This run uses the ASAP7 PDK with modified .lib files. The gates' delay, capacitance and power values were changed, so the results differ from those of the original ASAP7. The other PDK files (.lef, .gds, wire RC) are unchanged.

--- config.mk ---
export PLATFORM = asap7
export DESIGN_NAME = tri_cos_engine
export DESIGN_NICKNAME = d
export VERILOG_FILES = /design/src/rtl/tri_cos_engine.sv
export SDC_FILE = /design/constraint.sdc
export NUM_CORES = 1
export LEC_CHECK = 0
export BUFFER_PORTS_ARGS = -buffer_cell BUFx2_ASAP7_75t_R
export CELL_PAD_IN_SITES_DETAIL_PLACEMENT = 0
export CELL_PAD_IN_SITES_GLOBAL_PLACEMENT = 2
export CORE_MARGIN = 1.2
export CORE_UTILIZATION = 46
export CORNER = TC
export DETAILED_ROUTE_END_ITERATION = 10
export GPL_ROUTABILITY_DRIVEN = 1
export PLACE_DENSITY = 0.88
export RECOVER_POWER = 50
export SYNTH_ARGS = -nofsm -noshare
export SYNTH_HDL_FRONTEND = slang
export SYNTH_SLANG_ARGS = --single-unit
export TC_NLDM_LIB_FILES = /design/modified/asap7sc7p5t_AO_RVT_TT_nldm_211120.lib /design/modified/asap7sc7p5t_INVBUF_RVT_TT_nldm_220122.lib /design/modified/asap7sc7p5t_OA_RVT_TT_nldm_211120.lib /design/modified/asap7sc7p5t_SIMPLE_RVT_TT_nldm_211120.lib /design/modified/asap7sc7p5t_SEQ_RVT_TT_nldm_220123.lib
--- constraint.sdc ---
# times in ps, capacitances in fF
create_clock -name clk -period 1970 [get_ports clk]
set_input_delay 394 -clock clk [delete_from_list [all_inputs] [get_ports clk]]
set_output_delay 394 -clock clk [all_outputs]
set_load 0.5 [all_outputs]
--- src/rtl/tri_cos_engine.sv ---
// Triangle classifier with law-of-cosines output via a shared restoring divider.
// Optional macro TRI_FAST_EQ_EN: equilateral inputs bypass the divider (cos = 0.5).
module tri_cos_engine #(
  parameter int LEN_W  = 8,
  parameter int FRAC_W = 13,
  parameter int OUT_W  = 16
) (
  input  logic                    clk,
  input  logic                    rst,
  input  logic                    in_valid,
  input  logic [LEN_W-1:0]        in_length,
  output logic                    busy,
  output logic                    out_valid,
  output logic signed [OUT_W-1:0] out_cos,
  output logic [1:0]              out_tri
);

  localparam int SQ_W  = 2 * LEN_W;
  localparam int N_W   = 2 * LEN_W + 2;
  localparam int D_W   = 2 * LEN_W + 1;
  localparam int Q_W   = FRAC_W + 2;
  localparam int BIT_W = $clog2(FRAC_W + 2);
  localparam logic [BIT_W-1:0] LAST_BIT = BIT_W'(FRAC_W + 1);
`ifdef TRI_FAST_EQ_EN
  localparam logic signed [OUT_W-1:0] COS_HALF = OUT_W'(2 ** (FRAC_W - 1));
`endif

  typedef enum logic [2:0] {S_IDLE, S_LOAD, S_CHECK, S_CALC, S_OUT} state_t;

  state_t                    r_state;
  logic                      r_cnt;
  logic [LEN_W-1:0]          r_len  [3];
  logic [N_W-1:0]            r_nmag [3];
  logic                      r_nneg [3];
  logic [D_W-1:0]            r_den  [3];
  logic signed [OUT_W-1:0]   r_cos  [3];
  logic [N_W-1:0]            r_rem;
  logic [Q_W-2:0]            r_q;
  logic [BIT_W-1:0]          r_bit;
  logic [1:0]                r_idx;
  logic [1:0]                r_oidx;
  logic [1:0]                r_tri;

  logic [SQ_W-1:0]           w_sq  [3];
  logic [N_W-1:0]            w_num [3];
  logic [N_W-1:0]            w_mag [3];
  logic                      w_neg [3];
  logic [D_W-1:0]            w_den [3];
  logic                      w_invalid;
  logic [1:0]                w_type;
  logic [N_W-1:0]            w_trial;
  logic                      w_ge;
  logic [N_W-1:0]            w_rem_next;
  logic [Q_W-1:0]            w_q2;
  logic [Q_W-1:0]            w_rmag;
  logic signed [OUT_W-1:0]   w_cos;
`ifdef TRI_FAST_EQ_EN
  logic                      w_eq;
`endif

  assign busy = (r_state != S_IDLE);

  // Per-side numerators, denominators, validity and triangle type from the captured lengths.
  always_comb begin
    int j;
    int k;
    logic any_zero;
    logic any_neg;
    w_invalid = 1'b0;
    any_zero  = 1'b0;
    any_neg   = 1'b0;
    for (int i = 0; i < 3; i++) begin
      w_sq[i] = SQ_W'(r_len[i]) * SQ_W'(r_len[i]);
    end
    for (int i = 0; i < 3; i++) begin
      j = (i + 1) % 3;
      k = (i + 2) % 3;
      w_num[i] = N_W'(w_sq[j]) + N_W'(w_sq[k]) - N_W'(w_sq[i]);
      w_neg[i] = w_num[i][N_W-1];
      w_mag[i] = w_neg[i] ? (N_W'(0) - w_num[i]) : w_num[i];
      w_den[i] = (D_W'(r_len[j]) * D_W'(r_len[k])) << 1;
      if ((r_len[i] == '0) ||
          ((LEN_W+1)'(r_len[i]) >= ((LEN_W+1)'(r_len[j]) + (LEN_W+1)'(r_len[k])))) begin
        w_invalid = 1'b1;
      end else begin
        w_invalid = w_invalid;
      end
      if (w_num[i] == '0) begin
        any_zero = 1'b1;
      end else begin
        any_zero = any_zero;
      end
      any_neg = any_neg | w_neg[i];
    end
    if (any_zero) begin
      w_type = 2'b01;
    end else if (any_neg) begin
      w_type = 2'b10;
    end else begin
      w_type = 2'b00;
    end
  end

`ifdef TRI_FAST_EQ_EN
  assign w_eq = (r_len[0] == r_len[1]) && (r_len[1] == r_len[2]) && (r_len[0] != '0);
`endif

  // One restoring-divider step; the first step of each cosine resolves the integer bit unshifted.
  always_comb begin
    w_trial    = (r_bit == '0) ? r_rem : {r_rem[N_W-2:0], 1'b0};
    w_ge       = (w_trial >= N_W'(r_den[0]));
    w_rem_next = w_ge ? (w_trial - N_W'(r_den[0])) : w_trial;
    w_q2       = {r_q, w_ge};
    w_rmag     = Q_W'(w_q2[Q_W-1:1]) + Q_W'(w_q2[0]);
    w_cos      = r_nneg[0] ? (OUT_W'(0) - OUT_W'(w_rmag)) : OUT_W'(w_rmag);
  end

  // Main controller: capture, classify, divide three times, then stream results.
  always_ff @(posedge clk) begin
    if (rst) begin
      r_state   <= S_IDLE;
      r_cnt     <= 1'b0;
      r_len     <= '{default: '0};
      r_nmag    <= '{default: '0};
      r_nneg    <= '{default: 1'b0};
      r_den     <= '{default: '0};
      r_cos     <= '{default: '0};
      r_rem     <= '0;
      r_q       <= '0;
      r_bit     <= '0;
      r_idx     <= 2'd0;
      r_oidx    <= 2'd0;
      r_tri     <= 2'd0;
      out_valid <= 1'b0;
      out_cos   <= '0;
      out_tri   <= 2'd0;
    end else begin
      case (r_state)
        S_IDLE: begin
          out_valid <= 1'b0;
          out_cos   <= '0;
          out_tri   <= 2'd0;
          if (in_valid) begin
            r_len[0] <= in_length;
            r_cnt    <= 1'b0;
            r_state  <= S_LOAD;
          end
        end
        S_LOAD: begin
          if (!in_valid) begin
            r_state <= S_IDLE;
          end else if (!r_cnt) begin
            r_len[1] <= in_length;
            r_cnt    <= 1'b1;
          end else begin
            r_len[2] <= in_length;
            r_state  <= S_CHECK;
          end
        end
        S_CHECK: begin
          r_nmag <= w_mag;
          r_nneg <= w_neg;
          r_den  <= w_den;
          r_rem  <= w_mag[0];
          r_q    <= '0;
          r_bit  <= '0;
          r_idx  <= 2'd0;
          r_tri  <= w_type;
          r_oidx <= 2'd1;
          if (w_invalid) begin
            r_cos     <= '{default: '0};
            out_valid <= 1'b1;
            out_cos   <= '0;
            out_tri   <= 2'b11;
            r_state   <= S_OUT;
`ifdef TRI_FAST_EQ_EN
          end else if (w_eq) begin
            r_cos     <= '{default: COS_HALF};
            out_valid <= 1'b1;
            out_cos   <= COS_HALF;
            out_tri   <= 2'b00;
            r_state   <= S_OUT;
`endif
          end else begin
            r_state <= S_CALC;
          end
        end
        S_CALC: begin
          if (r_bit == LAST_BIT) begin
            // Results shift down so cos0 ends in slot 0 after the third division.
            r_cos[2]  <= w_cos;
            r_cos[1]  <= r_cos[2];
            r_cos[0]  <= r_cos[1];
            r_nmag[0] <= r_nmag[1];
            r_nmag[1] <= r_nmag[2];
            r_nneg[0] <= r_nneg[1];
            r_nneg[1] <= r_nneg[2];
            r_den[0]  <= r_den[1];
            r_den[1]  <= r_den[2];
            r_rem     <= r_nmag[1];
            r_q       <= '0;
            r_bit     <= '0;
            if (r_idx == 2'd2) begin
              out_valid <= 1'b1;
              out_cos   <= r_cos[1];
              out_tri   <= r_tri;
              r_oidx    <= 2'd1;
              r_state   <= S_OUT;
            end else begin
              r_idx <= r_idx + 2'd1;
            end
          end else begin
            r_rem <= w_rem_next;
            r_q   <= {r_q[Q_W-3:0], w_ge};
            r_bit <= r_bit + BIT_W'(1);
          end
        end
        S_OUT: begin
          case (r_oidx)
            2'd1: begin
              out_cos <= r_cos[1];
              out_tri <= 2'd0;
              r_oidx  <= 2'd2;
            end
            2'd2: begin
              out_cos <= r_cos[2];
              out_tri <= 2'd0;
              r_oidx  <= 2'd3;
            end
            default: begin
              out_valid <= 1'b0;
              out_cos   <= '0;
              out_tri   <= 2'd0;
              r_state   <= S_IDLE;
            end
          endcase
        end
        default: begin
          r_state <= S_IDLE;
        end
      endcase
    end
  end

endmodule

--- asap7_excerpts/config.mk ---
# Some lines of asap7/config.mk
# A value set with ?= is a default, which the design's own settings replace.
export DONT_USE_CELLS          = *x1p*_ASAP7* *xp*_ASAP7*
export DONT_USE_CELLS          += SDF* ICG*
export IO_PLACER_H             ?= M4
export IO_PLACER_V             ?= M5
export PLACE_DENSITY ?= 0.60
export MIN_ROUTING_LAYER       ?= M2
export MIN_CLK_ROUTING_LAYER   ?= M4
export MAX_ROUTING_LAYER       ?= M7
--- asap7_excerpts/tech.lef ---
# Some lines of asap7/lef/asap7_tech_1x_201209.lef
LAYER M2
  TYPE ROUTING ;
  DIRECTION HORIZONTAL ;
  WIDTH 0.018 ;
  PITCH 0.045 0.036 ;
END M2
LAYER M3
  TYPE ROUTING ;
  DIRECTION VERTICAL ;
  PITCH 0.036 ;
  WIDTH 0.018 ;
END M3
LAYER M4
  TYPE ROUTING ;
  DIRECTION HORIZONTAL ;
  PITCH 0.048 ;
  WIDTH 0.024 ;
END M4
LAYER M5
  TYPE ROUTING ;
  DIRECTION VERTICAL ;
  PITCH 0.048 ;
  WIDTH 0.024 ;
END M5
LAYER M6
  TYPE ROUTING ;
  DIRECTION HORIZONTAL ;
  PITCH 0.064 ;
  WIDTH 0.032 ;
END M6
LAYER M7
  TYPE ROUTING ;
  DIRECTION VERTICAL ;
  PITCH 0.064 ;
  WIDTH 0.032 ;
  TYPE ROUTING ;
  DIRECTION VERTICAL ;
END M7
# Some lines of asap7/lef/asap7sc7p5t_28_R_1x_220121a.lef
SITE asap7sc7p5t
  CLASS CORE ;
  SIZE 0.054 BY 0.270 ;
END asap7sc7p5t
--- asap7_excerpts/setRC.tcl ---
# Some lines of asap7/setRC.tcl
# Resistance in kohm and capacitance in fF, per um of wire. Final timing uses extracted values instead.
set_layer_rc -layer M2 -resistance 4.62311E-02 -capacitance 1.84542E-01
set_layer_rc -layer M3 -resistance 3.63251E-02 -capacitance 1.53955E-01
set_layer_rc -layer M4 -resistance 2.03083E-02 -capacitance 1.89434E-01
set_layer_rc -layer M5 -resistance 1.93005E-02 -capacitance 1.71593E-01
set_layer_rc -layer M6 -resistance 1.18619E-02 -capacitance 1.76146E-01
set_layer_rc -layer M7 -resistance 1.25311E-02 -capacitance 1.47030E-01
set_wire_rc -signal -resistance 3.23151E-02 -capacitance 1.73323E-01
set_wire_rc -clock -resistance 5.13971E-02 -capacitance 1.44549E-01
--- asap7_excerpts/modified/cells.lib ---
/* Modified .lib (not the original ASAP7 values) */
/* An excerpt, not the whole library; the values are the modified ones that the flow read. It holds,
   for a selection of cell families, the type with the most instances after synthesis of the first
   run. It also covers part of the worst setup path after synthesis of the first run. Delay tables
   are given for some arcs of that path, cut to the rows and columns near its slews and loads. Where
   several tables fit an arc's edges, the slowest sets its delay; tables that set no delay on this
   path are left out. The other tables are samples, cut to their first index points. All files have
   the units and conditions of the first. Other cells, attributes and tables are omitted. */
/* /design/modified/asap7sc7p5t_AO_RVT_TT_nldm_211120.lib (modified) */
library (asap7sc7p5t_AO_RVT_TT_nldm_211120) {
  delay_model : table_lookup;
  capacitive_load_unit (1,ff);
  leakage_power_unit : "1pW";
  time_unit : "1ps";
  voltage_unit : "1V";
  nom_voltage : 0.7;
  lu_table_template (delay_template_7x7_x1) {
    variable_1 : input_net_transition;
    variable_2 : total_output_net_capacitance;
  }
  cell (AO21x1_ASAP7_75t_R) {
    area : 0.08748;
    leakage_power () {
      value : 254.799;
    }
    pin (Y) {
      direction : output;
      function : "(A1 * A2) + (B)";
      max_capacitance : 46.08;
    }
    pin (A1) {
      direction : input;
      capacitance : 0.517103;
    }
    pin (A2) {
      direction : input;
      capacitance : 0.530119;
    }
    pin (B) {
      direction : input;
      capacitance : 0.530785;
    }
  }
  cell (AO221x1_ASAP7_75t_R) {
    area : 0.1458;
    pin (Y) {
      direction : output;
      function : "(A1 * A2) + (B1 * B2) + (C)";
      max_capacitance : 46.08;
      timing () {
        related_pin : "B1";
        timing_sense : positive_unate;
        timing_type : combinational;
        when : "(A1 * !A2 * B2 * !C)";
        cell_fall (delay_template_7x7_x1) {
          index_1 ("5, 10");
          index_2 ("0.72, 1.44");
          values ( \
            "29.0363, 32.9168", \
            "30.39, 34.258" \
          );
        }
      }
    }
    pin (A1) {
      direction : input;
      capacitance : 0.438876;
    }
    pin (A2) {
      direction : input;
      capacitance : 0.406974;
    }
    pin (B1) {
      direction : input;
      capacitance : 0.481587;
    }
    pin (B2) {
      direction : input;
      capacitance : 0.451007;
    }
    pin (C) {
      direction : input;
      capacitance : 0.447942;
    }
  }
}
/* /design/modified/asap7sc7p5t_INVBUF_RVT_TT_nldm_220122.lib (modified) */
library (asap7sc7p5t_INVBUF_RVT_TT_nldm_211120) {
  lu_table_template (delay_template_7x7_x1) {
    variable_1 : input_net_transition;
    variable_2 : total_output_net_capacitance;
  }
  cell (BUFx2_ASAP7_75t_R) {
    area : 0.0729;
    leakage_power () {
      value : 286.495;
    }
    pin (Y) {
      direction : output;
      function : "A";
      max_capacitance : 92.16;
      timing () {
        related_pin : "A";
        timing_sense : positive_unate;
        timing_type : combinational;
        cell_rise (delay_template_7x7_x1) {
          index_1 ("20, 40");
          index_2 ("2.88, 5.76, 11.52");
          values ( \
            "20.6672, 25.5434, 34.8623", \
            "25.1424, 30.0695, 39.4283" \
          );
        }
      }
    }
    pin (A) {
      direction : input;
      capacitance : 0.641135;
    }
  }
  cell (INVx1_ASAP7_75t_R) {
    area : 0.04374;
    leakage_power () {
      value : 92.5974;
    }
    pin (Y) {
      direction : output;
      function : "!A";
      max_capacitance : 46.08;
      timing () {
        related_pin : "A";
        timing_sense : negative_unate;
        timing_type : combinational;
        cell_fall (delay_template_7x7_x1) {
          index_1 ("10, 20, 40, 80");
          index_2 ("1.44, 2.88");
          values ( \
            "9.55002, 13.9466", \
            "12.5718, 17.2976", \
            "16.7532, 23.1082", \
            "22.2948, 31.2048" \
          );
        }
      }
    }
    pin (A) {
      direction : input;
      capacitance : 0.638526;
    }
  }
}
/* /design/modified/asap7sc7p5t_OA_RVT_TT_nldm_211120.lib (modified) */
library (asap7sc7p5t_OA_RVT_TT_nldm_211120) {
  lu_table_template (delay_template_7x7_x1) {
    variable_1 : input_net_transition;
    variable_2 : total_output_net_capacitance;
  }
  cell (OA211x2_ASAP7_75t_R) {
    area : 0.11664;
    leakage_power () {
      value : 229.747;
    }
    pin (Y) {
      direction : output;
      function : "(A1 * B * C) + (A2 * B * C)";
      max_capacitance : 92.16;
      timing () {
        related_pin : "B";
        timing_sense : positive_unate;
        timing_type : combinational;
        when : "(A1 * A2 * C)";
        cell_fall (delay_template_7x7_x1) {
          index_1 ("5, 10, 20");
          index_2 ("1.44, 2.88");
          values ( \
            "28.4229, 31.6703", \
            "29.8367, 33.1113", \
            "32.51, 35.7688" \
          );
        }
      }
    }
    pin (A1) {
      direction : input;
      capacitance : 0.512497;
    }
    pin (A2) {
      direction : input;
      capacitance : 0.542753;
    }
    pin (B) {
      direction : input;
      capacitance : 0.413503;
    }
    pin (C) {
      direction : input;
      capacitance : 0.424677;
    }
  }
}
/* /design/modified/asap7sc7p5t_SIMPLE_RVT_TT_nldm_211120.lib (modified) */
library (asap7sc7p5t_SIMPLE_RVT_TT_nldm_211120) {
  lu_table_template (delay_template_7x7_x1) {
    variable_1 : input_net_transition;
    variable_2 : total_output_net_capacitance;
  }
  power_lut_template (power_template_7x7_x1) {
    variable_1 : input_transition_time;
    variable_2 : total_output_net_capacitance;
  }
  cell (AND2x2_ASAP7_75t_R) {
    area : 0.08748;
    leakage_power () {
      value : 205.207;
    }
    pin (Y) {
      direction : output;
      function : "(A * B)";
      max_capacitance : 92.16;
      timing () {
        related_pin : "B";
        timing_sense : positive_unate;
        timing_type : combinational;
        cell_fall (delay_template_7x7_x1) {
          index_1 ("20, 40");
          index_2 ("1.44, 2.88, 5.76");
          values ( \
            "17.5482, 19.774, 23.5969", \
            "22.1995, 24.5025, 28.3136" \
          );
        }
      }
    }
    pin (A) {
      direction : input;
      capacitance : 0.526825;
    }
    pin (B) {
      direction : input;
      capacitance : 0.573691;
    }
  }
  cell (FAx1_ASAP7_75t_R) {
    area : 0.20412;
    leakage_power () {
      value : 371.331;
    }
    pin (CON) {
      direction : output;
      function : "(!A * !B) + (!A * !CI) + (!B * !CI)";
      max_capacitance : 46.08;
      internal_power () {
        related_pin : "CI";
        when : "(!A * B)";
        rise_power (power_template_7x7_x1) {
          index_1 ("5, 10");
          index_2 ("0.72, 1.44");
          values ( \
            "0.398146, 0.399692", \
            "0.395329, 0.39669" \
          );
        }
      }
    }
    pin (SN) {
      direction : output;
      function : "(A * B * !CI) + (A * !B * CI) + (!A * B * CI) + (!A * !B * !CI)";
      max_capacitance : 46.08;
      timing () {
        related_pin : "CON";
        timing_sense : negative_unate;
        timing_type : combinational_fall;
        when : "(A * B * !CI)";
        cell_fall (delay_template_7x7_x1) {
          index_1 ("40, 80");
          index_2 ("0.72, 1.44, 2.88");
          values ( \
            "18.4695, 23.4063, 31.3227", \
            "24.0595, 30.8538, 41.4639" \
          );
        }
      }
    }
    pin (A) {
      direction : input;
      capacitance : 2.37505;
    }
    pin (B) {
      direction : input;
      capacitance : 2.59572;
    }
    pin (CI) {
      direction : input;
      capacitance : 1.9428;
    }
  }
  cell (NAND2x1_ASAP7_75t_R) {
    area : 0.08748;
    leakage_power () {
      value : 135.029;
    }
    pin (Y) {
      direction : output;
      function : "(!A) + (!B)";
      max_capacitance : 46.08;
      timing () {
        related_pin : "A";
        timing_sense : negative_unate;
        timing_type : combinational;
        cell_rise (delay_template_7x7_x1) {
          index_1 ("10, 20, 40");
          index_2 ("0.72, 1.44");
          values ( \
            "12.5762, 15.7602", \
            "16.3807, 19.5047", \
            "22.1848, 26.3331" \
          );
        }
      }
    }
    pin (A) {
      direction : input;
      capacitance : 0.851557;
    }
    pin (B) {
      direction : input;
      capacitance : 0.851685;
    }
  }
  cell (NOR2x1_ASAP7_75t_R) {
    area : 0.08748;
    leakage_power () {
      value : 132.942;
    }
    pin (Y) {
      direction : output;
      function : "(!A * !B)";
      max_capacitance : 46.08;
      timing () {
        related_pin : "B";
        timing_sense : negative_unate;
        timing_type : combinational;
        cell_fall (delay_template_7x7_x1) {
          index_1 ("10, 20, 40, 80");
          index_2 ("1.44, 2.88, 5.76");
          values ( \
            "11.7725, 16.7737, 26.2943", \
            "15.1308, 20.2643, 29.885", \
            "19.9659, 26.7284, 37.1217", \
            "26.4797, 35.8065, 49.6767" \
          );
        }
      }
    }
    pin (A) {
      direction : input;
      capacitance : 1.14155;
    }
    pin (B) {
      direction : input;
      capacitance : 1.15959;
    }
  }
  cell (OR3x1_ASAP7_75t_R) {
    area : 0.08748;
    leakage_power () {
      value : 130.398;
    }
    pin (Y) {
      direction : output;
      function : "(A) + (B) + (C)";
      max_capacitance : 46.08;
      timing () {
        related_pin : "A";
        timing_sense : positive_unate;
        timing_type : combinational;
        cell_rise (delay_template_7x7_x1) {
          index_1 ("5, 10");
          index_2 ("0.72, 1.44, 2.88");
          values ( \
            "9.57938, 11.7828, 15.9701", \
            "10.7859, 12.9851, 17.1791" \
          );
        }
      }
    }
    pin (A) {
      direction : input;
      capacitance : 0.780792;
    }
    pin (B) {
      direction : input;
      capacitance : 0.730042;
    }
    pin (C) {
      direction : input;
      capacitance : 0.730419;
    }
  }
  cell (XNOR2x2_ASAP7_75t_R) {
    area : 0.16038;
    leakage_power () {
      value : 532.208;
    }
    pin (Y) {
      direction : output;
      function : "(A * B) + (!A * !B)";
      max_capacitance : 92.16;
      timing () {
        related_pin : "B";
        timing_sense : negative_unate;
        timing_type : combinational;
        when : "!A";
        cell_fall (delay_template_7x7_x1) {
          index_1 ("10, 20, 40");
          index_2 ("1.44, 2.88");
          values ( \
            "31.3395, 34.5256", \
            "33.6496, 36.857", \
            "37.1024, 40.3056" \
          );
        }
      }
      internal_power () {
        related_pin : "B";
        when : "!A";
        rise_power (power_template_7x7_x1) {
          index_1 ("5, 10, 20");
          index_2 ("1.44, 2.88, 5.76");
          values ( \
            "0.651289, 0.661714, 0.671957", \
            "0.646024, 0.656016, 0.665884", \
            "0.63827, 0.648262, 0.658692" \
          );
        }
      }
    }
    pin (A) {
      direction : input;
      capacitance : 1.05047;
    }
    pin (B) {
      direction : input;
      capacitance : 1.01558;
    }
  }
}
/* /design/modified/asap7sc7p5t_SEQ_RVT_TT_nldm_220123.lib (modified) */
library (asap7sc7p5t_SEQ_RVT_TT_nldm_220123) {
  lu_table_template (delay_template_7x7) {
    variable_1 : input_net_transition;
    variable_2 : total_output_net_capacitance;
  }
  power_lut_template (passive_power_template_7x1) {
    variable_1 : input_transition_time;
  }
  cell (DFFHQNx1_ASAP7_75t_R) {
    area : 0.2916;
    leakage_power () {
      value : 298.658;
    }
    pin (QN) {
      direction : output;
      function : "IQN";
      max_capacitance : 46.08;
      timing () {
        related_pin : "CLK";
        timing_sense : non_unate;
        timing_type : rising_edge;
        cell_rise (delay_template_7x7) {
          index_1 ("5, 10");
          index_2 ("2.88, 5.76, 11.52");
          values ( \
            "40.5925, 49.6417, 65.7133", \
            "41.7709, 50.8188, 66.8905" \
          );
        }
      }
    }
    pin (CLK) {
      direction : input;
      capacitance : 0.531704;
      internal_power () {
        when : "(!D * !QN)";
        fall_power (passive_power_template_7x1) {
          index_1 ("5, 10, 20");
          values ( \
            "0.981261, 0.975393, 0.965305" \
          );
        }
      }
    }
    pin (D) {
      direction : input;
      capacitance : 0.625881;
    }
    ff (IQN,IQNN) {
      clocked_on : "CLK";
      next_state : "!D";
    }
  }
}
# results with the modified .lib
; Use of the excerpt's cells after synthesis of the first run
[synth_cells_by_type]
columns = cell_type, n, area_um2
row1 = INVx1, 393, 17.190
row2 = XNOR2x2, 275, 44.104
row3 = NOR2x1, 259, 22.657
row4 = FAx1, 213, 43.478
row5 = BUFx2, 211, 15.382
row6 = DFFHQNx1, 206, 60.070
row7 = OA211x2, 158, 18.429
row8 = AO21x1, 151, 13.209
row9 = NAND2x1, 127, 11.110
row10 = AND2x2, 112, 9.798
row11 = OR3x1, 99, 8.661
row12 = AO221x1, 27, 3.937
row13 = other types (33), 830, 104.626
row14 = total, 3061, 372.650

; Cell delays on the worst setup path before layout of the first run
; No wires, ideal clock.
[synth_launch]
path_kind = reg-to-reg
launch_clk_at_ps = 0.0
[synth_arcs]
columns = cell_type, arc, edge_in_out, in_slew_ps, fanout, load_cap_fF, cell_delay_ps, out_arrival_ps
row1 = DFFHQNx1, CLK to QN, rise to rise, 0.0, 4, 4.89, 45.7, 45.7
row2 = BUFx2, A to Y, rise to rise, 36.4, 10, 7.77, 32.5, 78.2
row3 = BUFx2, A to Y, rise to rise, 30.7, 10, 7.79, 31.3, 109.5
row4 = BUFx2, A to Y, rise to rise, 30.7, 10, 8.11, 31.8, 141.3
row5 = BUFx2, A to Y, rise to rise, 31.8, 10, 9.45, 34.2, 175.5
row6 = NOR2x1, B to Y, rise to fall, 36.5, 1, 1.47, 19.2, 194.7
row7 = MAJx2, B to Y, fall to fall, 21.2, 1, 2.60, 36.5, 231.2
row8 = FAx1, B to SN, fall to rise, 16.7, 1, 0.64, 35.6, 266.8
row9 = INVx1, A to Y, rise to fall, 34.4, 1, 2.38, 19.4, 286.2
row10 = FAx1, A to CON, fall to rise, 22.1, 1, 2.59, 39.8, 326.0
row11 = FAx1, CON to SN, rise to fall, 65.2, 1, 0.64, 21.3, 347.3
row12 = INVx1, A to Y, fall to rise, 26.7, 1, 2.59, 20.9, 368.2
row13 = (+7 left out), n/a, n/a, n/a, n/a, n/a, n/a, n/a
row14 = MAJx2, C to Y, fall to fall, 21.4, 1, 1.25, 31.8, 1024.8
row15 = MAJx2, C to Y, fall to fall, 12.8, 2, 2.30, 32.0, 1056.8
row16 = MAJx2, C to Y, fall to fall, 16.3, 1, 1.25, 30.4, 1087.1
row17 = MAJx2, C to Y, fall to fall, 11.8, 2, 2.30, 31.7, 1118.8
row18 = MAJx2, C to Y, fall to fall, 16.4, 1, 1.25, 30.4, 1149.2
row19 = MAJx2, C to Y, fall to fall, 11.8, 10, 6.65, 40.6, 1189.8
row20 = AND2x2, B to Y, fall to fall, 30.2, 8, 5.24, 25.3, 1215.2
row21 = NAND2x1, A to Y, fall to rise, 16.1, 1, 1.02, 16.2, 1231.4
row22 = XNOR2x2, B to Y, rise to fall, 17.9, 1, 0.48, 31.0, 1262.4
row23 = AO221x1, B1 to Y, fall to fall, 7.7, 1, 0.53, 28.8, 1291.2
row24 = AO21x1, B to Y, fall to fall, 12.1, 1, 0.41, 23.0, 1314.1
row25 = OA211x2, B to Y, fall to fall, 8.6, 1, 0.62, 27.6, 1341.7
[synth_path_end]
t_arrival_ps = 1341.7
t_required_ps = 1965.8
path_slack_ps = 624.1

# results with the modified .lib
==> summary.txt, run 1 <==
Logic synthesis
  • Asr flop ratio synth: 0%
  • Dominant cell type by area after synthesis: DFFHQNx1
  • Unique masters post-synth: 45
  • Ys flop type: DFFHQNx1
  • Seq/Total Area, Yosys: 16.1%
  • Flops & latches, synth: 206
  • Cell Area, Synth: 373 um2
  • Cells after Synth: 3061
  • Largest cells by area after synthesis: DFFHQNx1 16%, XNOR2x2 12%, FAx1 12%, NOR2x1 6.1%, MAJx2 6.0%
  • Syn avg cell area: 0.122 um2
  • Share of the synthesized area in the top cell type: 16.1%
  • Synth warnings: 1
  • Syn_nets: 3285

Routing
  • DRC: 0
  • Via count: 26300
  • Initial DRC Count: 669
  • DRT antenna net count: 0
  • Iteration count of the initial detailed-routing pass: 4
  • Routed length per instance: 2.73 um
  • Via/cell ratio: 8.24
  • Final wirelength: 8720 um

Worst setup path
  • Worst endpoint required time: 2033 ps
  • CP Launch Type: flop
  • CP Capture Type: flop
  • R2r setup slk: 503 ps
  • Setup CP Type: reg -> reg
  • Data arrival, critical path: 1530 ps
  • CP Max Fanout: 39

Clock tree
  • CTS clk-pin slew, worst paths: 17 ps
  • CTS tree: built
  • CTS buffer count: 14
  • CTS Buffer Depth: 3
  • Post_cts resized: 0
  • Clk root buf: BUFx8
  • CTS sink cnt: 206
  • H-tree Lvls: 1
  • Hold Buf Count CTS: 0
  • Later-pin clock latency in the skew report: 72 ps
  • Postcts setup bufs: 0

STA
  • Fmax: 682 MHz
  • TNS Setup: 0 ps
  • Final worst setup slack: 503 ps
  • Hold Vio Cnt, Final: 0
  • Slew HR: -21.9%
  • Final period util: 74.5%
  • Fin Clk Skew: 8.55 ps
  • Unrepaired setup endpoints after global routing: no
  • Final setup violation count: 0
  • Worst Tran Pin Value: 390 ps
  • Min Tclk post-route: 1467 ps
  • Max-slew violations: 57

Pwr
  • Sw Ratio: 35.7%
  • Comb pwr share: 76.6%
  • Worst IR Drop VDD: 3.36 mV
  • Leakage: 618 nW
  • Clock share of power: 7.6%
  • PD cells: 5490 nW/um2
  • Fraction of power consumed by sequential logic: 15.8%
  • Switching pwr: 0.737 mW
  • Int Pwr: 1.32 mW

Final layout
  • Share of cells above drive strength 1: 38.0%
  • # nets final: 3150
  • Inserted Diodes: 0
  • Layout Area Growth over Synthesis: 0.865%
  • Most common cell after layout, fill and taps aside: INVx1
  • Most frequent cells in the layout: 393 x INVx1, 275 x XNOR2x2, 259 x NOR2x1, 213 x FAx1, 206 x DFFHQNx1

Floorplanning
  • IO Pins: 31
  • Core Area: 798 um2
  • Row count: 104
  • Die ar.: 952 um2
  • Die Y-Extent: 30.9 um
  • Initial Util: 46.7%
  • Die width: 30.9 um

Global route
  • Largest net degree at the start of global routing: 76
  • Vias in the first global route: 23900
  • First-pass GRT wire length: 13200 um
  • GRT Util Overall: 10.7%
  • Gr ovfl total: 0

Worst hold path
  • HP Class: reg -> reg

Placed design
  • Detailed placement HPWL: 6490 um
  • Gpl congestion: 0.583
  • I/O Buffers: 30
  • Pre-CTS WS: 526 ps

Outcome
  • Failing checks: slew limit
  • Status: finished with violations

Flow run
  • Max cap viols: 0
## synthesized netlist by cell type, types with 95 or more instances
cell type and count:
XNOR2x2 275, FAx1 213, BUFx2 211, DFFHQNx1 206, OR2x2 95, NOR2x1 259, NAND2x1 127, AO21x1 151
INVx1 393, MAJx2 171, OA211x2 158, OR3x1 99, AND2x2 112
## flip-flops by register name, indices dropped and copies added (netlist names), 4 cells and up
signal,count
r_den,48
r_nmag,34
r_cos,32
r_len,24
r_rem,18
out_cos,16
r_q,14
r_bit,4
## per-layer routing
metal	global-route usage [%]	routed length [um]
M2	25.6	3400
M3	22.8	4470
M4	1.97	720
M5	1.18	132
M6	0	0
M7	0	0
## worst paths after layout
check | from | end | cells after the start
max | r_len[21]$_SDFFE_PP0P_ | r_rem[6]$_SDFFE_PP0P_ | 27
min | r_den[18]$_SDFFE_PP0P_ | r_den[18]$_SDFFE_PP0P_ | 1
max reg2reg | r_len[21]$_SDFFE_PP0P_ | r_rem[6]$_SDFFE_PP0P_ | 27
min reg2reg | r_den[18]$_SDFFE_PP0P_ | r_den[18]$_SDFFE_PP0P_ | 1
## power groups by stage
stage	sequential [mW]	combinational, mW	clock, mW
floorplan	0.326	1.47	0
global placement	0.333	1.57	0
detailed placement	0.333	1.58	0
CTS	0.326	1.58	0.158
global route	0.327	1.63	0.162
finish	0.325	1.58	0.157
## per-stage QoR
stage | area, um2 | cells | total power, mW | utilization, % | hold WS (ps)
global route | 376 | 3194 | 2.12 | 47.1 | 40.6
CTS | 376 | 3194 | 2.06 | 47.1 | 39.1
global placement | 370 | 3171 | 1.90 | 46.3 | 38.3
finish | 376 | 3194 | 2.06 | 47.1 | 39.1
detailed placement | 370 | 3171 | 1.91 | 46.3 | 39.2
floorplan | 373 | 3061 | 1.80 | - | 37.3
## worst max-delay path, cell delays in order, from the launching register on
cell	delay, ps
DFFHQNx1	35
BUFx3	50
NOR2x1	64
XNOR2x2	40
XNOR2x2	35
FAx1	41
INVx1	21
FAx1	45
INVx1	22
FAx1	133
INVx1	48
FAx1	145
FAx1	230
FAx1	75
FAx1	54
INVx1	20
MAJx2	33
MAJx2	34
MAJx2	31
MAJx2	33
MAJx2	31
MAJx2	43
NAND2x1	34
NOR2x1	24
XNOR2x2	25
AO221x1	30
AO21x1	24
OA211x2	28
## layout make-up
cell class / count / area [um2]
clock buffers: 19 / 5.28
clock inverters: 4 / 1.15
fillers: 4090 / 422
inverters: 393 / 17.2
multi-input cells: 2245 / 279
flip-flops and latches: 206 / 60.1
well taps: 261 / 7.61
repair buffers: 66 / 5.28
## cell families (layout without fill, tap and decap cells)
family | after synthesis | after routing | synth area share [%]
compound gates | 668 | 668 | 21.4
xor+xnor | 365 | 365 | 15.7
fa+ha+maj | 384 | 384 | 17.7
buf+inv | 610 | 482 | 8.94
flops | 206 | 206 | 16.1
simple gates | 828 | 828 | 20.1
(Power assumes the default switching activity.)
==> run 2: changes to the inputs <==
--- a/config.mk
+++ b/config.mk
@@ -9,11 +9,11 @@
 export CELL_PAD_IN_SITES_DETAIL_PLACEMENT = 0
 export CELL_PAD_IN_SITES_GLOBAL_PLACEMENT = 2
 export CORE_MARGIN = 1.2
-export CORE_UTILIZATION = 46
+export CORE_UTILIZATION = 43
 export CORNER = TC
 export DETAILED_ROUTE_END_ITERATION = 10
 export GPL_ROUTABILITY_DRIVEN = 1
-export PLACE_DENSITY = 0.88
+export PLACE_DENSITY = 0.83
 export RECOVER_POWER = 50
 export SYNTH_ARGS = -nofsm -noshare
 export SYNTH_HDL_FRONTEND = slang
==> constraint.sdc (replaced) <==
# times in ps, capacitances in fF
create_clock -name clk -period 1480 [get_ports clk]
set_input_delay 296 -clock clk [delete_from_list [all_inputs] [get_ports clk]]
set_output_delay 296 -clock clk [all_outputs]
set_load 0.5 [all_outputs]
# results with the modified .lib
==> summary.txt, run 2 (same netlist as run 1, synthesis figures left out) <==
Final layout
  • Layout Area Growth over Synthesis: 1.03% (was 0.865%)
  • Top reg by flops: r_den (unchanged)
  • # nets final: 3156 (was 3150)
  • Share of cells above drive strength 1: 38.1% (was 38.0%)
  • Final Cell Area: 376 um2 (about the same)
  • Fillcell total: 4342 (was 4090)
  • Inserted Diodes: 0 (unchanged)
  • Biggest regs: r_den: 48 flops, r_nmag: 34 flops, r_cos: 32 flops (unchanged)
  • Most common cell after layout, fill and taps aside: INVx1 (unchanged)
  • Max reg flops: 48 (unchanged)
  • Most frequent cells in the layout: 393 x INVx1, 275 x XNOR2x2, 259 x NOR2x1, 213 x FAx1, 206 x DFFHQNx1 (unchanged)

Flow run
  • Max cap viols: 1 (was 0)

Routing
  • DRT antenna net count: 0 (unchanged)
  • Iteration count of the initial detailed-routing pass: 6 (was 4)
  • Via/cell ratio: 8.21 (was 8.24)
  • DRC: 0 (unchanged)
  • Routed length per instance: 2.78 um (was 2.73 um)
  • Initial DRC Count: 698 (was 669)
  • Final wirelength: 8930 um (was 8720 um)
  • Via count: 26400 (was 26300)

STA
  • Final period util: 95.2% (was 74.5%)
  • Hold Vio Cnt, Final: 0 (unchanged)
  • Worst Tran Pin Value: 385 ps (was 390 ps)
  • Min Tclk post-route: 1409 ps (was 1467 ps)
  • TNS Setup: 0 ps (unchanged)
  • Unrepaired setup endpoints after global routing: no (unchanged)
  • Fmax: 709 MHz (was 682 MHz)
  • Max-slew violations: 152 (was 57)
  • Final setup violation count: 0 (unchanged)
  • Fin Clk Skew: 8.29 ps (was 8.55 ps)
  • Slew HR: -20.2% (was -21.9%)

Placed design
  • I/O Buffers: 30 (unchanged)
  • DP Area: 370 um2 (about the same)
  • Detailed placement HPWL: 6660 um (was 6490 um)
  • Gpl congestion: 0.592 (was 0.583)

Floorplanning
  • Row count: 108 (was 104)
  • Die Y-Extent: 31.8 um (was 30.9 um)
  • Core Area: 857 um2 (was 798 um2)
  • Die width: 31.8 um (was 30.9 um)
  • Die ar.: 1010 um2 (was 952 um2)
  • Initial Util: 43.5% (was 46.7%)
  • IO Pins: 31 (unchanged)

Clock tree
  • Postcts setup bufs: 0 (unchanged)
  • CTS buffer count: 14 (unchanged)
  • Hold Buf Count CTS: 0 (unchanged)
  • CTS Buffer Depth: 3 (unchanged)
  • CTS tree: built (unchanged)
  • Later-pin clock latency in the skew report: 73 ps (was 72 ps)
  • CTS clk-pin slew, worst paths: 17 ps (about the same)
  • Post_cts resized: 0 (unchanged)
  • CTS sink cnt: 206 (unchanged)
  • Clk root buf: BUFx8 (unchanged)
  • H-tree Lvls: 1 (unchanged)

Worst setup path
  • CP Max Fanout: 32 (was 39)
  • Setup CP Type: reg -> reg (unchanged)
  • Worst endpoint required time: 1544 ps (was 2033 ps)
  • Data arrival, critical path: 1473 ps (was 1530 ps)
  • CP Launch Type: flop (unchanged)
  • CP max stage cell: FAx1 (unchanged)
  • CP Capture Type: flop (unchanged)
  • Highest cell delay on the worst timing path: 195 ps (was 230 ps)
  • Most numerous cell on the critical path: FAx1 (unchanged)

Pwr
  • Leakage: 621 nW (was 618 nW)
  • Worst IR Drop VDD: 4.52 mV (was 3.36 mV)
  • PD cells: 7310 nW/um2 (was 5490 nW/um2)
  • Total power: 2.75 mW (was 2.06 mW)

Global route
  • Vias in the first global route: 24000 (was 23900)
  • Largest net degree at the start of global routing: 87 (was 76)
  • First-pass GRT wire length: 13600 um (was 13200 um)
  • Gr ovfl total: 0 (unchanged)
  • GRT Util Overall: 10.5% (was 10.7%)

Outcome
  • Failing checks: capacitance limit, slew limit (was slew limit)
  • Status: finished with violations (unchanged)

Worst hold path
  • HP Class: reg -> reg (unchanged)
run 2: cell count changes in the layout (fill, tap and decap cells not counted), sizes merged:
cell	previous run	this run
BUF	85	93
CKINVDC	3	2
INV	394	393
run 2: metal layers:
metal | GRT usage, % | routed length, um
M2 | 25.0 | 3490
M3 | 22.4 | 4560
M4 | 1.92 | 743
M5 | 1.19 | 136
M6 | 0 | 2
M7 | 0 | 0
run 2: worst max-delay path, delay by kind of cell (launching register included):
kind                     cells  cell delay [ps]
XOR/XNOR                     3               96
flip-flops                   1               35
AO/OA/AOI/OAI                3               81
AND/OR/NAND/NOR              3              110
adder cells (fa/ha/maj)     13              903
buffers and inverters        5              168
run 2: metrics by stage:
step,utilization [%],hold WS [ps],instances,setup WS (ps)
floorplan,-,37.3,3061,134
global placement,43.2,38.4,3187,85.8
detailed placement,43.2,38.7,3187,78.4
CTS,44.0,38.7,3210,75.8
global route,44.0,40.4,3210,12.2
finish,44.0,38.7,3210,70.5
run 2: cell type report:
type                            count  area [um2]  area share (%)
Clock buffer                       21        5.45            1.45
Timing Repair Buffer               72        5.85            1.55
Tap cell                          271        7.90            2.10
Sequential cell                   206        60.1            16.0
Inverter                          393        17.2            4.57
Clock inverter                      2       0.758           0.201
Multi-Input combinational cell   2245         279            74.2
run 2: final timing paths:
kind                                        startpoint                      to  slack [ps]  depth (start not counted)
worst max-delay path             r_len[2]$_SDFFE_PP0P_   r_rem[6]$_SDFFE_PP0P_          71                         27
worst min-delay path            r_den[24]$_SDFFE_PP0P_  r_den[24]$_SDFFE_PP0P_          39                          1
worst max register to register   r_len[2]$_SDFFE_PP0P_   r_rem[6]$_SDFFE_PP0P_          71                         27
worst min register to register  r_den[24]$_SDFFE_PP0P_  r_den[24]$_SDFFE_PP0P_          39                          1
run 2: power breakdown:
part	internal, mW	switching, mW
Sequential	0.397	0.0444
Combinational	1.24	0.861
Clock	0.138	0.0715
Total	1.77	0.977
==> run 3: changes to the inputs <==
--- a/config.mk
+++ b/config.mk
@@ -5,6 +5,7 @@
 export SDC_FILE = /design/constraint.sdc
 export NUM_CORES = 1
 export LEC_CHECK = 0
+export ABC_CLOCK_PERIOD_IN_PS = 1480
 export BUFFER_PORTS_ARGS = -buffer_cell BUFx2_ASAP7_75t_R
 export CELL_PAD_IN_SITES_DETAIL_PLACEMENT = 0
 export CELL_PAD_IN_SITES_GLOBAL_PLACEMENT = 2
==> constraint.sdc (replaced) <==
# times in ps, capacitances in fF
create_clock -name clk -period 1480 [get_ports clk]
set_input_delay 148 -clock clk [delete_from_list [all_inputs] [get_ports clk]]
set_output_delay 148 -clock clk [all_outputs]
set_load 0.5 [all_outputs]
# results with the modified .lib
==> summary.txt, run 3 (same netlist as run 1, synthesis figures left out) <==
Worst setup path
  • CP Max Fanout: 32 (unchanged)
  • Data arrival, critical path: 1473 ps (about the same)
  • Setup CP Type: reg -> reg (unchanged)
  • Worst endpoint required time: 1544 ps (about the same)
  • CP Launch Type: flop (unchanged)
  • CP Capture Type: flop (unchanged)

Final layout
  • Register area: 60.1 um2 (unchanged)
  • # nets final: 3156 (unchanged)
  • Fillcell total: 4346 (was 4342)
  • Inserted Diodes: 0 (unchanged)
  • Share of cells above drive strength 1: 38.1% (unchanged)
  • Biggest regs: r_den: 48 flops, r_nmag: 34 flops, r_cos: 32 flops (unchanged)
  • Most frequent cells in the layout: 393 x INVx1, 275 x XNOR2x2, 259 x NOR2x1, 213 x FAx1, 206 x DFFHQNx1 (unchanged)
  • Max reg flops: 48 (unchanged)
  • Layout Area Growth over Synthesis: 1.02% (was 1.03%)
  • Most common cell after layout, fill and taps aside: INVx1 (unchanged)
  • Top reg by flops: r_den (unchanged)
  • Multi-input gate area: 279 um2 (unchanged)
  • Final Cell Area: 376 um2 (about the same)

Outcome
  • Failing checks: capacitance limit, slew limit (unchanged)
  • Status: finished with violations (unchanged)

STA
  • Unrepaired setup endpoints after global routing: no (unchanged)
  • Fin Clk Skew: 8.27 ps (was 8.29 ps)
  • Hold Vio Cnt, Final: 0 (unchanged)
  • Worst Tran Pin Value: 386 ps (was 385 ps)
  • Final setup violation count: 0 (unchanged)
  • Max-slew violations: 142 (was 152)
  • Fmax: 710 MHz (was 709 MHz)
  • Slew HR: -20.7% (was -20.2%)
  • Final period util: 95.2% (about the same)
  • Min Tclk post-route: 1409 ps (about the same)
  • Worst hold slack: 38.7 ps (unchanged)
  • TNS Setup: 0 ps (unchanged)

Pwr
  • Worst IR Drop VDD: 4.52 mV (about the same)
  • PD cells: 7310 nW/um2 (about the same)
  • Leakage: 620 nW (was 621 nW)

Routing
  • Via count: 26400 (about the same)
  • Iteration count of the initial detailed-routing pass: 4 (was 6)
  • Initial DRC Count: 663 (was 698)
  • DRT antenna net count: 0 (unchanged)
  • Routed length per instance: 2.78 um (about the same)
  • Final wirelength: 8930 um (about the same)
  • Routed length on M4: 747 um (was 743 um)
  • M3 routed WL: 4560 um (about the same)
  • Via/cell ratio: 8.21 (about the same)
  • Wire length on M2: 3490 um (about the same)
  • DRC: 0 (unchanged)

Global route
  • M2 GRT Util: 25.0% (unchanged)
  • GRT Util Overall: 10.5% (unchanged)
  • First-pass GRT wire length: 13600 um (unchanged)
  • Gr ovfl total: 0 (unchanged)
  • Top Usage Layer GRT: M2 (unchanged)
  • M4 Resource Use GR: 1.92% (unchanged)
  • Largest net degree at the start of global routing: 87 (unchanged)
  • Vias in the first global route: 24000 (unchanged)
  • Grt M3 use: 22.4% (unchanged)

Floorplanning
  • IO Pins: 31 (unchanged)
  • Die Y-Extent: 31.8 um (unchanged)
  • Initial Util: 43.5% (unchanged)
  • Row count: 108 (unchanged)
  • Die ar.: 1010 um2 (unchanged)
  • Core Area: 857 um2 (unchanged)
  • Die width: 31.8 um (unchanged)

Clock tree
  • Postcts setup bufs: 0 (unchanged)
  • H-tree Lvls: 1 (unchanged)
  • CTS tree: built (unchanged)
  • CTS Buffer Depth: 3 (unchanged)
  • CTS clk-pin slew, worst paths: 17 ps (about the same)
  • CTS buffer count: 14 (unchanged)
  • CTS sink cnt: 206 (unchanged)
  • Clk root buf: BUFx8 (unchanged)
  • Later-pin clock latency in the skew report: 73 ps (about the same)
  • Hold Buf Count CTS: 0 (unchanged)
  • Post_cts resized: 0 (unchanged)

Flow run
  • Max cap viols: 1 (unchanged)

Placed design
  • DP Area: 370 um2 (unchanged)
  • Detailed placement HPWL: 6660 um (unchanged)
  • Gpl congestion: 0.592 (unchanged)
  • I/O Buffers: 30 (unchanged)

Worst hold path
  • HP Class: reg -> reg (unchanged)
run 3: changes by cell type in the layout (fill, tap and decap cells not counted):
cell	before	now
BUFx2	35	39
BUFx3	36	32
run 3: layer usage:
layer,vias to the layer above,part of all wire [%]
M7,-,0
M6,0,0
M5,0,1.5
M4,87,8.4
M3,1344,51
M2,15500,39
M1,9484,-
run 3: per-stage QoR:
step / cells / total power, mW / utilization, % / worst slack (ps)
2_1_floorplan: 3061 / 2.40 / - / 134
3_3_place_gp: 3187 / 2.54 / 43.2 / 85.8
3_5_place_dp: 3187 / 2.55 / 43.2 / 78.4
4_1_cts: 3210 / 2.75 / 44.0 / 75.8
5_1_grt: 3210 / 2.83 / 43.9 / 12.2
6_report: 3210 / 2.75 / 43.9 / 71.5
run 3: report_power, final:
group          switching, mW  total [mW]  internal (mW)
Sequential            0.0443       0.441          0.397
Clock                 0.0714       0.210          0.139
Combinational          0.861        2.10           1.24
Total                  0.977        2.75           1.77
run 3: cell type report:
| class | count | area share, % |
|---|---|---|
| clock buffer | 21 | 1.45 |
| clock inverter | 2 | 0.201 |
| inverter | 393 | 4.57 |
| multi-input combinational | 2245 | 74.2 |
| sequential | 206 | 16.0 |
| tap | 271 | 2.10 |
| timing repair buffer | 72 | 1.54 |
run 3: worst paths after layout:
path,endpoint,depth (start not counted),slack [ps],startpoint
worst max-delay path,r_rem[6]$_SDFFE_PP0P_,27,71,r_len[2]$_SDFFE_PP0P_
worst min-delay path,r_den[24]$_SDFFE_PP0P_,1,39,r_den[24]$_SDFFE_PP0P_
worst min register to register,r_den[24]$_SDFFE_PP0P_,1,39,r_den[24]$_SDFFE_PP0P_
worst max register to register,r_rem[6]$_SDFFE_PP0P_,27,71,r_len[2]$_SDFFE_PP0P_
run 3: worst max-delay path: stages, from the launching register on:
cell	delay [ps]
DFFHQNx1	35
BUFx3	48
NOR2x1	50
XNOR2x2	36
XNOR2x2	35
FAx1	43
INVx1	22
FAx1	63
INVx1	21
FAx1	134
FAx1	136
INVx1	56
FAx1	195
FAx1	74
FAx1	53
INVx1	20
MAJx2	32
MAJx2	34
MAJx2	31
MAJx2	33
MAJx2	31
MAJx2	44
NAND2x1	35
NOR2x1	25
XNOR2x2	25
AO221x1	30
AO21x1	24
OA211x2	28
